File: src/rtl/dmem_port_arbiter.sv
// Store drain FIFO plus single-port data memory arbiter for two in-order load lanes.
// Define LD_FWD_EN to forward queued/incoming store data to hazardous loads.
module dmem_port_arbiter #(
    parameter int unsigned DEPTH      = 8,
    parameter int unsigned HI_WM      = 6,
    parameter int unsigned LO_WM      = 2,
    parameter int unsigned STARVE_MAX = 15
) (
    input  logic        clk,
    input  logic        rst,
    input  logic        st_vld0,
    input  logic [31:0] st_addr0,
    input  logic [31:0] st_data0,
    input  logic        st_vld1,
    input  logic [31:0] st_addr1,
    input  logic [31:0] st_data1,
    output logic        st_ready,
    input  logic        ld_req0,
    input  logic [31:0] ld_addr0,
    input  logic        ld_req1,
    input  logic [31:0] ld_addr1,
    output logic        ld_gnt0,
    output logic        ld_gnt1,
    output logic        ld_rvld,
    output logic        ld_rlane,
    output logic [31:0] ld_rdata,
    output logic        mem_we,
    output logic        mem_re,
    output logic [31:0] mem_addr,
    output logic [31:0] mem_wdata,
    input  logic [31:0] mem_rdata,
    output logic        ovf_err
);
    localparam int unsigned PW = $clog2(DEPTH);
    localparam int unsigned CW = PW + 1;
    localparam int unsigned SW = $clog2(STARVE_MAX + 1);

    typedef enum logic [0:0] {ModeNormal, ModeDrain} mode_e;

    logic [31:0]   fifo_addr_q [DEPTH];
    logic [31:0]   fifo_data_q [DEPTH];
    logic [PW-1:0] wr_ptr_q, wr_ptr_d, rd_ptr_q, rd_ptr_d;
    logic [CW-1:0] count_q, count_d, free_slots, post_deq;
    logic [SW-1:0] starve_q, starve_d;
    mode_e         mode_q, mode_d;
    logic          ovf_q, ovf_d;
    logic          acc0, acc1, haz0, haz1, elig0, elig1;
    logic          drain, wr, rd, fwd_now;
    logic [31:0]   fwd_data;
    logic          mem_we_d, mem_re_d, mem_we_q, mem_re_q;
    logic [31:0]   mem_addr_d, mem_wdata_d, mem_addr_q, mem_wdata_q;
    logic          p1_vld_q, p1_lane_q, p1_fwd_q, p2_vld_q, p2_lane_q, p2_fwd_q;
    logic [31:0]   p1_fdata_q, p2_fdata_q;
`ifdef LD_FWD_EN
    logic [31:0]   fdata0, fdata1;
`endif

    // Acceptance looks only at current occupancy; a same-cycle dequeue does not free a slot.
    assign free_slots = CW'(DEPTH) - count_q;
    assign st_ready   = free_slots >= CW'(2);
    assign acc0       = st_vld0 && (free_slots != '0);
    assign acc1       = st_vld1 && (free_slots > CW'(acc0));

    // Head-to-tail scan, then incoming lanes, so the last hit is the youngest store.
    always_comb begin
        haz0 = 1'b0;
        haz1 = 1'b0;
`ifdef LD_FWD_EN
        fdata0 = '0;
        fdata1 = '0;
`endif
        for (int unsigned i = 0; i < DEPTH; i++) begin
            if (CW'(i) < count_q) begin
                if (fifo_addr_q[rd_ptr_q + PW'(i)] == ld_addr0) begin
                    haz0 = 1'b1;
`ifdef LD_FWD_EN
                    fdata0 = fifo_data_q[rd_ptr_q + PW'(i)];
`endif
                end
                if (fifo_addr_q[rd_ptr_q + PW'(i)] == ld_addr1) begin
                    haz1 = 1'b1;
`ifdef LD_FWD_EN
                    fdata1 = fifo_data_q[rd_ptr_q + PW'(i)];
`endif
                end
            end
        end
        if (acc0 && st_addr0 == ld_addr0) begin
            haz0 = 1'b1;
`ifdef LD_FWD_EN
            fdata0 = st_data0;
`endif
        end
        if (acc0 && st_addr0 == ld_addr1) begin
            haz1 = 1'b1;
`ifdef LD_FWD_EN
            fdata1 = st_data0;
`endif
        end
        if (acc1 && st_addr1 == ld_addr0) begin
            haz0 = 1'b1;
`ifdef LD_FWD_EN
            fdata0 = st_data1;
`endif
        end
        if (acc1 && st_addr1 == ld_addr1) begin
            haz1 = 1'b1;
`ifdef LD_FWD_EN
            fdata1 = st_data1;
`endif
        end
    end

`ifdef LD_FWD_EN
    assign elig0 = 1'b1;
    assign elig1 = 1'b1;
`else
    assign elig0 = !haz0;
    assign elig1 = !haz1;
`endif

    always_comb begin
        drain = (mode_q == ModeDrain) || (count_q >= CW'(HI_WM)) ||
                (starve_q >= SW'(STARVE_MAX));
        ld_gnt0  = 1'b0;
        ld_gnt1  = 1'b0;
        fwd_now  = 1'b0;
        fwd_data = '0;
        if (!drain) begin
            if (ld_req0) ld_gnt0 = elig0;
            else         ld_gnt1 = ld_req1 && elig1;
        end
`ifdef LD_FWD_EN
        fwd_now  = (ld_gnt0 && haz0) || (ld_gnt1 && haz1);
        fwd_data = ld_gnt0 ? fdata0 : fdata1;
`endif
        rd = (ld_gnt0 || ld_gnt1) && !fwd_now;
        wr = (count_q != '0) && !rd;

        post_deq = count_q - CW'(wr);
        mode_d   = (drain && post_deq > CW'(LO_WM)) ? ModeDrain : ModeNormal;

        if (count_q == '0 || wr)              starve_d = '0;
        else if (starve_q < SW'(STARVE_MAX)) starve_d = starve_q + 1'b1;
        else                                  starve_d = starve_q;

        count_d  = count_q + CW'(acc0) + CW'(acc1) - CW'(wr);
        rd_ptr_d = rd_ptr_q + PW'(wr);
        wr_ptr_d = wr_ptr_q + PW'(acc0) + PW'(acc1);
        ovf_d    = ovf_q || (st_vld0 && !acc0) || (st_vld1 && !acc1);

        mem_we_d    = wr;
        mem_re_d    = rd;
        mem_addr_d  = '0;
        mem_wdata_d = '0;
        if (wr) begin
            mem_addr_d  = fifo_addr_q[rd_ptr_q];
            mem_wdata_d = fifo_data_q[rd_ptr_q];
        end else if (rd) begin
            mem_addr_d = ld_gnt0 ? ld_addr0 : ld_addr1;
        end
    end

    always_ff @(posedge clk) begin
        if (acc0) begin
            fifo_addr_q[wr_ptr_q] <= st_addr0;
            fifo_data_q[wr_ptr_q] <= st_data0;
        end
        if (acc1) begin
            fifo_addr_q[wr_ptr_q + PW'(acc0)] <= st_addr1;
            fifo_data_q[wr_ptr_q + PW'(acc0)] <= st_data1;
        end
    end

    always_ff @(posedge clk or negedge rst) begin
        if (!rst) begin
            wr_ptr_q    <= '0;
            rd_ptr_q    <= '0;
            count_q     <= '0;
            starve_q    <= '0;
            mode_q      <= ModeNormal;
            ovf_q       <= 1'b0;
            mem_we_q    <= 1'b0;
            mem_re_q    <= 1'b0;
            mem_addr_q  <= '0;
            mem_wdata_q <= '0;
            p1_vld_q    <= 1'b0;
            p1_lane_q   <= 1'b0;
            p1_fwd_q    <= 1'b0;
            p1_fdata_q  <= '0;
            p2_vld_q    <= 1'b0;
            p2_lane_q   <= 1'b0;
            p2_fwd_q    <= 1'b0;
            p2_fdata_q  <= '0;
        end else begin
            wr_ptr_q    <= wr_ptr_d;
            rd_ptr_q    <= rd_ptr_d;
            count_q     <= count_d;
            starve_q    <= starve_d;
            mode_q      <= mode_d;
            ovf_q       <= ovf_d;
            mem_we_q    <= mem_we_d;
            mem_re_q    <= mem_re_d;
            mem_addr_q  <= mem_addr_d;
            mem_wdata_q <= mem_wdata_d;
            p1_vld_q    <= ld_gnt0 || ld_gnt1;
            p1_lane_q   <= ld_gnt1;
            p1_fwd_q    <= fwd_now;
            p1_fdata_q  <= fwd_data;
            p2_vld_q    <= p1_vld_q;
            p2_lane_q   <= p1_lane_q;
            p2_fwd_q    <= p1_fwd_q;
            p2_fdata_q  <= p1_fdata_q;
        end
    end

    assign mem_we    = mem_we_q;
    assign mem_re    = mem_re_q;
    assign mem_addr  = mem_addr_q;
    assign mem_wdata = mem_wdata_q;
    assign ovf_err   = ovf_q;
    assign ld_rvld   = p2_vld_q;
    assign ld_rlane  = p2_lane_q;
    assign ld_rdata  = !p2_vld_q ? '0 : (p2_fwd_q ? p2_fdata_q : mem_rdata);

endmodule

File: config.mk
export PLATFORM = ihp-sg13g2
export DESIGN_NAME = dmem_port_arbiter
export DESIGN_NICKNAME = d
export VERILOG_FILES = /design/src/rtl/dmem_port_arbiter.sv
export SDC_FILE = /design/constraint.sdc
export NUM_CORES = 2
export LEC_CHECK = 0
export BUFFER_PORTS_ARGS = -buffer_cell sg13g2_buf_1
export CAP_MARGIN = 10
export CORE_AREA = 24 24 531 433
export CTS_CLUSTER_DIAMETER = 50
export DETAILED_ROUTE_END_ITERATION = 8
export DIE_AREA = 0 0 555 457
export GPL_TIMING_DRIVEN = 0
export PLACE_DENSITY_LB_ADDON = 0.05
export SYNTH_ARGS = -nofsm -noshare
export SYNTH_HDL_FRONTEND = slang
export SYNTH_SLANG_ARGS = --single-unit
export TNS_END_PERCENT = 30
File: constraint.sdc
create_clock -name clk -period 6.27 [get_ports clk]
set_input_delay 1.254 -clock clk [delete_from_list [all_inputs] [get_ports clk]]
set_output_delay 1.254 -clock clk [all_outputs]
set_load 0.02 [all_outputs]
* Word level (Yosys, flattened, before mapping)
Memories as Yosys holds them, arrays and structs flattened.
Index checks and enable logic that the tools add are counted.
Widths: inputs -> output; s select.
** Word-level totals
- Memory bits (writable) :: 512
- Logic and storage cells :: 143
- Memories kept :: 2
- Output and inout port bits :: 104
- Bits of input ports :: 230
- Bits in registers :: 85
** Memory list
- fifo_addr_q :: words 8, bits a word 32, rd ports 8, clocked after Yosys merged registers in 0, wr ports 2, line 40 : logic [31:0] fifo_addr_q [DEPTH];
- fifo_data_q :: words 8, bits a word 32, rd ports 1, clocked after Yosys merged registers in 0, wr ports 2, line 41 : logic [31:0] fifo_data_q [DEPTH];
** Operators by class
- Muxes and demuxes :: 52
- $lt $le $gt $ge :: 14
- Eq/ne operators :: 20
- Reductions and logical operators :: 26
- Add/subtract/negate cells :: 16
** Operators by type and width (number)
- $eq 32x32->1 :: 20
- $mux 32 :: 5
- $mux 1 :: 45
- $lt 3x4->1 const A :: 4
- $add 3x3->3 const B :: 4
- $logic_and 1x1->1 :: 11
- $add 3x1->3 :: 3
- $add 4x1->4 :: 2
- $lt 1x4->1 const A :: 2
- $lt 2x4->1 const A :: 2
- $mux 4 :: 2
- $reduce_bool 4->1 :: 2
- $sub 4x1->4 :: 2
- $add 3x2->3 const B :: 2
- $logic_or 1x1->1 :: 6
- $logic_not 1->1 :: 5
- $add 4x1->4 const B :: 1
- $ge 4x2->1 const B :: 1
- $ge 4x3->1 const B :: 1
- $ge 4x4->1 const B :: 1
- $gt 4x1->1 :: 1
- $gt 4x2->1 const B :: 1
- $logic_not 4->1 :: 1
- $lt 4x4->1 const B :: 1
- other kinds (3) :: 3

* Logic depth before layout (Yosys ltp)
An unclocked memory read counts as a cell.
- Depth in word-level cells :: 31
- Depth in mapped cells :: 24

* Least setup slack after synthesis
OpenSTA, ideal clock, no wires.
- Kind :: input port to output port
- From :: input port ld_addr1[24]
- To :: output port ld_gnt1
- Data arrival time :: 2.733 ns
- Stages on the path :: 13
- Path slack :: 2.283 ns
- Cells stage by stage :: buf_1 inv_1 nor2_1 nor4_2 a21oi_1 nor4_1 nand4_1 nor4_2 or3_2 buf_8 inv_8 buf_2 buf_1
** On the way
- Word-level cells in the longest chain between the ends :: 23
- Elaborated cells on any way between the ends :: 34
** Ends and longest elaborated chain
- start: declaration :: line 21 : input logic [31:0] ld_addr1,
- $eq 32x32->1 :: line 80 : if (fifo_addr_q[rd_ptr_q + PW'(i)] == ld_addr1) begin
- $mux 1 :: line 80
- $mux 1 :: line 73 : if (CW'(i) < count_q) begin
- $mux 1 :: line 80
- $mux 1 :: line 73
- $mux 1 :: line 80
- $mux 1 :: line 73
- $mux 1 :: line 80
- [... 7 more ...]
- $mux 1 :: line 80
- $mux 1 :: line 73
- $mux 1 :: line 94 : if (acc0 && st_addr0 == ld_addr1) begin
- $mux 1 (*) :: line 106 : if (acc1 && st_addr1 == ld_addr1) begin
- $logic_not 1->1 (*) :: line 119 : assign elig1 = !haz1;
- $logic_and 1x1->1 (*) :: line 131 : else ld_gnt1 = ld_req1 && elig1;
- $mux 1 (*) :: line 130 : if (ld_req0) ld_gnt0 = elig0;
- $mux 1 (*) :: line 129 : if (!drain) begin
- end: declaration :: line 23 : output logic ld_gnt1,
Every way passes the cells marked *; elsewhere a longest branch is shown, timed or not.

* Worst setup path after layout
- From :: register rd_ptr_q[2]
- To :: output port ld_gnt1
** On the way
- Word-level cells in the longest chain between the ends :: 24
- Elaborated cells on any way between the ends :: 38
** Ends and longest elaborated chain
- start: declaration :: line 42 : logic [PW-1:0] wr_ptr_q, wr_ptr_d, rd_ptr_q, rd_ptr_d;
- start signal: assignment :: line 197 : rd_ptr_q <= rd_ptr_d;
- $mem_v2 8x32 (*)
- $eq 32x32->1 :: line 80
- $mux 1 :: line 80
- $mux 1 :: line 73
- $mux 1 :: line 80
- $mux 1 :: line 73
- $mux 1 :: line 80
- $mux 1 :: line 73
- [... 8 more ...]
- $mux 1 :: line 80
- $mux 1 (*) :: line 73
- $mux 1 (*) :: line 94
- $mux 1 (*) :: line 106
- $logic_not 1->1 (*) :: line 119
- $logic_and 1x1->1 (*) :: line 131
- $mux 1 (*) :: line 130
- $mux 1 (*) :: line 129
Marks and branches as above.

==> metrics.md <==
| Metric | Value |
|---|---|
| Data arrival, critical path | roughly 5 ns |
| Worst hold path endpoint | ld_rlane |
| Grt ovf | 0 |
| Yosys reg bits | 597 |
| Num Clock Sinks | 597 |
| DRC | 0 |
| Crit end category | output port |
| Starting Density | 39.0% |
| Failing checks | max-fanout violations |
| Post-synthesis area per instance | roughly 17 um2 |
| Reg area | a little under 0.03 mm2 |
| Largest net degree at the start of global routing | 17 |
| Pins over their slew limit | 0 |
| Hold path cells | 0 |
| Final worst path period need | 6.25 ns |
| Die W | between 500 and 600 um |
| WS Path Type | reg2out |
| Root Driver | buf_16 |
| Period utilization | between 90% and 100% |
| Synthesis-to-layout area growth | 18.7% |
| Yosys cell types | 43 |
| Rows | 107 |
| CP Data Required Time | 5.02 ns |
| FF-to-FF Start | rd_ptr_q[2] |
| R2R depth | 24 |
| IO Port Bufs | between 100 and 150 |
| Max VDD drop | 0.0193 V |
| Total GRT Usage | 18.4% |
| Diodes inserted | 0 |
| Cells after Synth | 4821 |
| Crit Path Max Fanout | 8 |
| RSZ-0062 raised after global routing | no |
| Taps Inserted | 0 |
| Share of Yosys cell area claimed by the top area cell type | approximately 37% |
| Die height | about 460 um |
| Count of final hold-check violations | 0 |
| Hold Path Class | reg2reg |
| Area of the multi-input gates | between 0.04 and 0.05 mm2 |
| Dpl ws | about 0.099 ns |
| Clock buffer count from CTS | ~120 |
| Slew HR | a little over two thirds |
| Fmax | about 0.16 GHz |
| Synth area leader | dfrbpq_1 |
| Reg-to-reg slack, setup | roughly 1.4 ns |
| Vias per cell | about 7.3 |
| CTS Buffer Depth | 3 |
| Vias in the first global route | 43597 |
| FILL cells | 12265 |
| Post-Route Skew | around 0.024 ns |
| Final worst setup slack | approximately 0.022 ns |
| Total power | between 20 and 30 mW |
| Power Dens Cells | 307 mW/mm2 |
| Critical R2R Capture | mem_addr[3] |
| Clk pin slew, worst setup/hold paths | 0.03 ns |
| Worst setup SP type | register |
| Overall routed net length | between 300000 and 400000 um |
| Io pins | approximately 330 |
| Via count | about 45000 |
| CTS tree | built |
| Max-fanout violation count | 1 |
| Number of antenna-violating nets in the routed design | 0 |
| Final setup fails | 0 |
| Die area | between 0.2 and 0.3 mm2 |
| Min-delay src | p1_lane_q |
| Gp weighted congestion | roughly 0.77 |
| Area contributors post-synth | dfrbpq_1, mux4_1, nand2_1 |
| Sequential share of the synthesized area | between 30% and 40% |
| Nets | between 6000 and 7000 |
| Skew-Pair Late Insertion Delay | between 0.3 and 0.4 ns |
| Commonest non-fill, non-tap cell in the layout | buf_1 |
| Ratio of cells with drive above 1 in the final layout | ~6.2% |
| Initial DRC count | ~4700 |
| Yosys warnings | 1 |
| Post-Syn Area | around 0.080 mm2 |
| Max cap viols | 0 |
| Initial antenna violation count | 2 |
| Post-DP HPWL | between 300000 and 400000 um |
| CORE AREA | 0.205 mm2 |
| Util after Layout | between 40% and 50% |
| DR WL/cell | ~61 um |
| Top FF cell, synth | dfrbpq_1 |
| Status | finished with violations |
| H-tree levels | 4 |
| DR pass1 iterations | 5 |
| Cell leakage power | 7420 nW |
| TNS Setup | 0 ns |
| Slew @ Worst Pin | 0.762 ns |
| First-pass GRT wire length | 476000 um |
| Commonest non-fill, non-tap cells in the layout | buf_1, nand2_1, dfrbpq_1, a22oi_1, tiehi |
| Cts hold-fix bufs | 0 |
==> per-layer routing <==
layer / up-vias / GRT usage (%) / wire length, um
Metal1: 19674 / - / -
Metal2: 21070 / 31.7 / 127000
Metal3: 3165 / 32.8 / 178000
Metal4: 862 / 3.36 / 34300
Metal5: - / 5.05 / 32300
==> critical path, stage by stage (launching register included) <==
cell and delay (ns):
dfrbpq_1 0.17, buf_4 0.10, buf_8 0.09, buf_2 0.23
buf_8 0.17, buf_2 0.23, buf_8 0.15, buf_2 0.28
buf_4 0.25, buf_1 0.38, mux2_1 0.39, xnor2_1 0.19
nor3_1 0.22, nand3_1 0.14, nor4_2 0.19, or3_2 0.21
buf_8 0.09, buf_1 0.23, inv_8 0.07, buf_2 0.10
buf_1 0.15, buf_1 0.19, buf_1 0.22, buf_1 0.18
==> where the power goes <==
| part | total (mW) | switching [mW] | internal [mW] |
|---|---|---|---|
| Combinational | 15.8 | 9.58 | 6.24 |
| Clock | 4.85 | 1.53 | 3.31 |
| Sequential | 8.44 | 0.746 | 7.70 |
==> cell usage after synthesis (all sizes together) (37+ instances only) <==
| master | instances |
|---|---|
| inv | 107 |
| nor3 | 47 |
| nand3 | 49 |
| a22oi | 547 |
| mux2 | 300 |
| nor2 | 76 |
| nand2 | 1035 |
| xnor2 | 303 |
| o21ai | 135 |
| buf | 657 |
| xor2 | 197 |
| dfrbpq | 597 |
| nand4 | 72 |
| nor2b | 37 |
| nor4 | 72 |
| a21oi | 146 |
| mux4 | 240 |
| and2 | 66 |
==> final cells by class <==
| class | count | share of cell area (%) |
|---|---|---|
| multi-input combinational | 3459 | 45.9 |
| sequential | 597 | 30.8 |
| buffer | 657 | 6.79 |
| clock buffer | 151 | 6.78 |
| timing repair buffer | 599 | 4.65 |
| tie | 512 | 3.92 |
| inverter | 107 | 0.662 |
| clock inverter | 55 | 0.432 |
==> kinds of logic (layout without fill, tap and decap cells) <==
group,count (synthesis),after routing,synth area share (%)
buffers and inverters,764,1569,8.85
DFF,597,597,36.6
muxes,540,540,18.3
xor gates and xnor gates,500,500,9.09
AOI/OAI and AO/OA,885,885,11.6
other,1,512,0.00909
and+or+nand+nor,1534,1534,15.6
==> flip-flops by register name, summed over array words and instances (netlist names), 3 cells and up <==
name,flops
wr_ptr_q,3
mem_addr,32
count_q,4
starve_q,4
fifo_addr_q,256
fifo_data_q,256
mem_wdata,32
rd_ptr_q,3
==> repair_timing <==
action	CTS	global route
resized for setup	9	21
pin swaps	1	0
setup endpoints to repair	1	1
cloned	0	0
setup buffers	1	0
==> worst max path at each step <==
| stage | startpoint | to | slack (ns) | cells past startpoint |
|---|---|---|---|---|
| 4_1_cts | rd_ptr_q[1] | ld_gnt1 | 0.02 | 22 |
| 5_1_grt | rd_ptr_q[2] | ld_gnt1 | 0.003 | 23 |
| 2_1_floorplan | ld_addr1[24] | ld_gnt1 | 2.28 | 13 |
| 6_report | rd_ptr_q[2] | ld_gnt1 | 0.02 | 23 |
| 3_3_place_gp | ld_addr1[24] | ld_gnt1 | 1.13 | 14 |
| 3_5_place_dp | rd_ptr_q[2] | ld_gnt1 | 0.1 | 23 |
==> through the flow <==
step	area [um2]	hold slack, ns	std cells
final	94900	0.192	6137
after global routing	94900	0.197	6137
after CTS	94800	0.193	6137
after detailed placement	87900	0.187	5930
after global placement	84700	0.186	5481
after floorplan	83600	0.184	5332
Power figures use the tool's default switching activity.
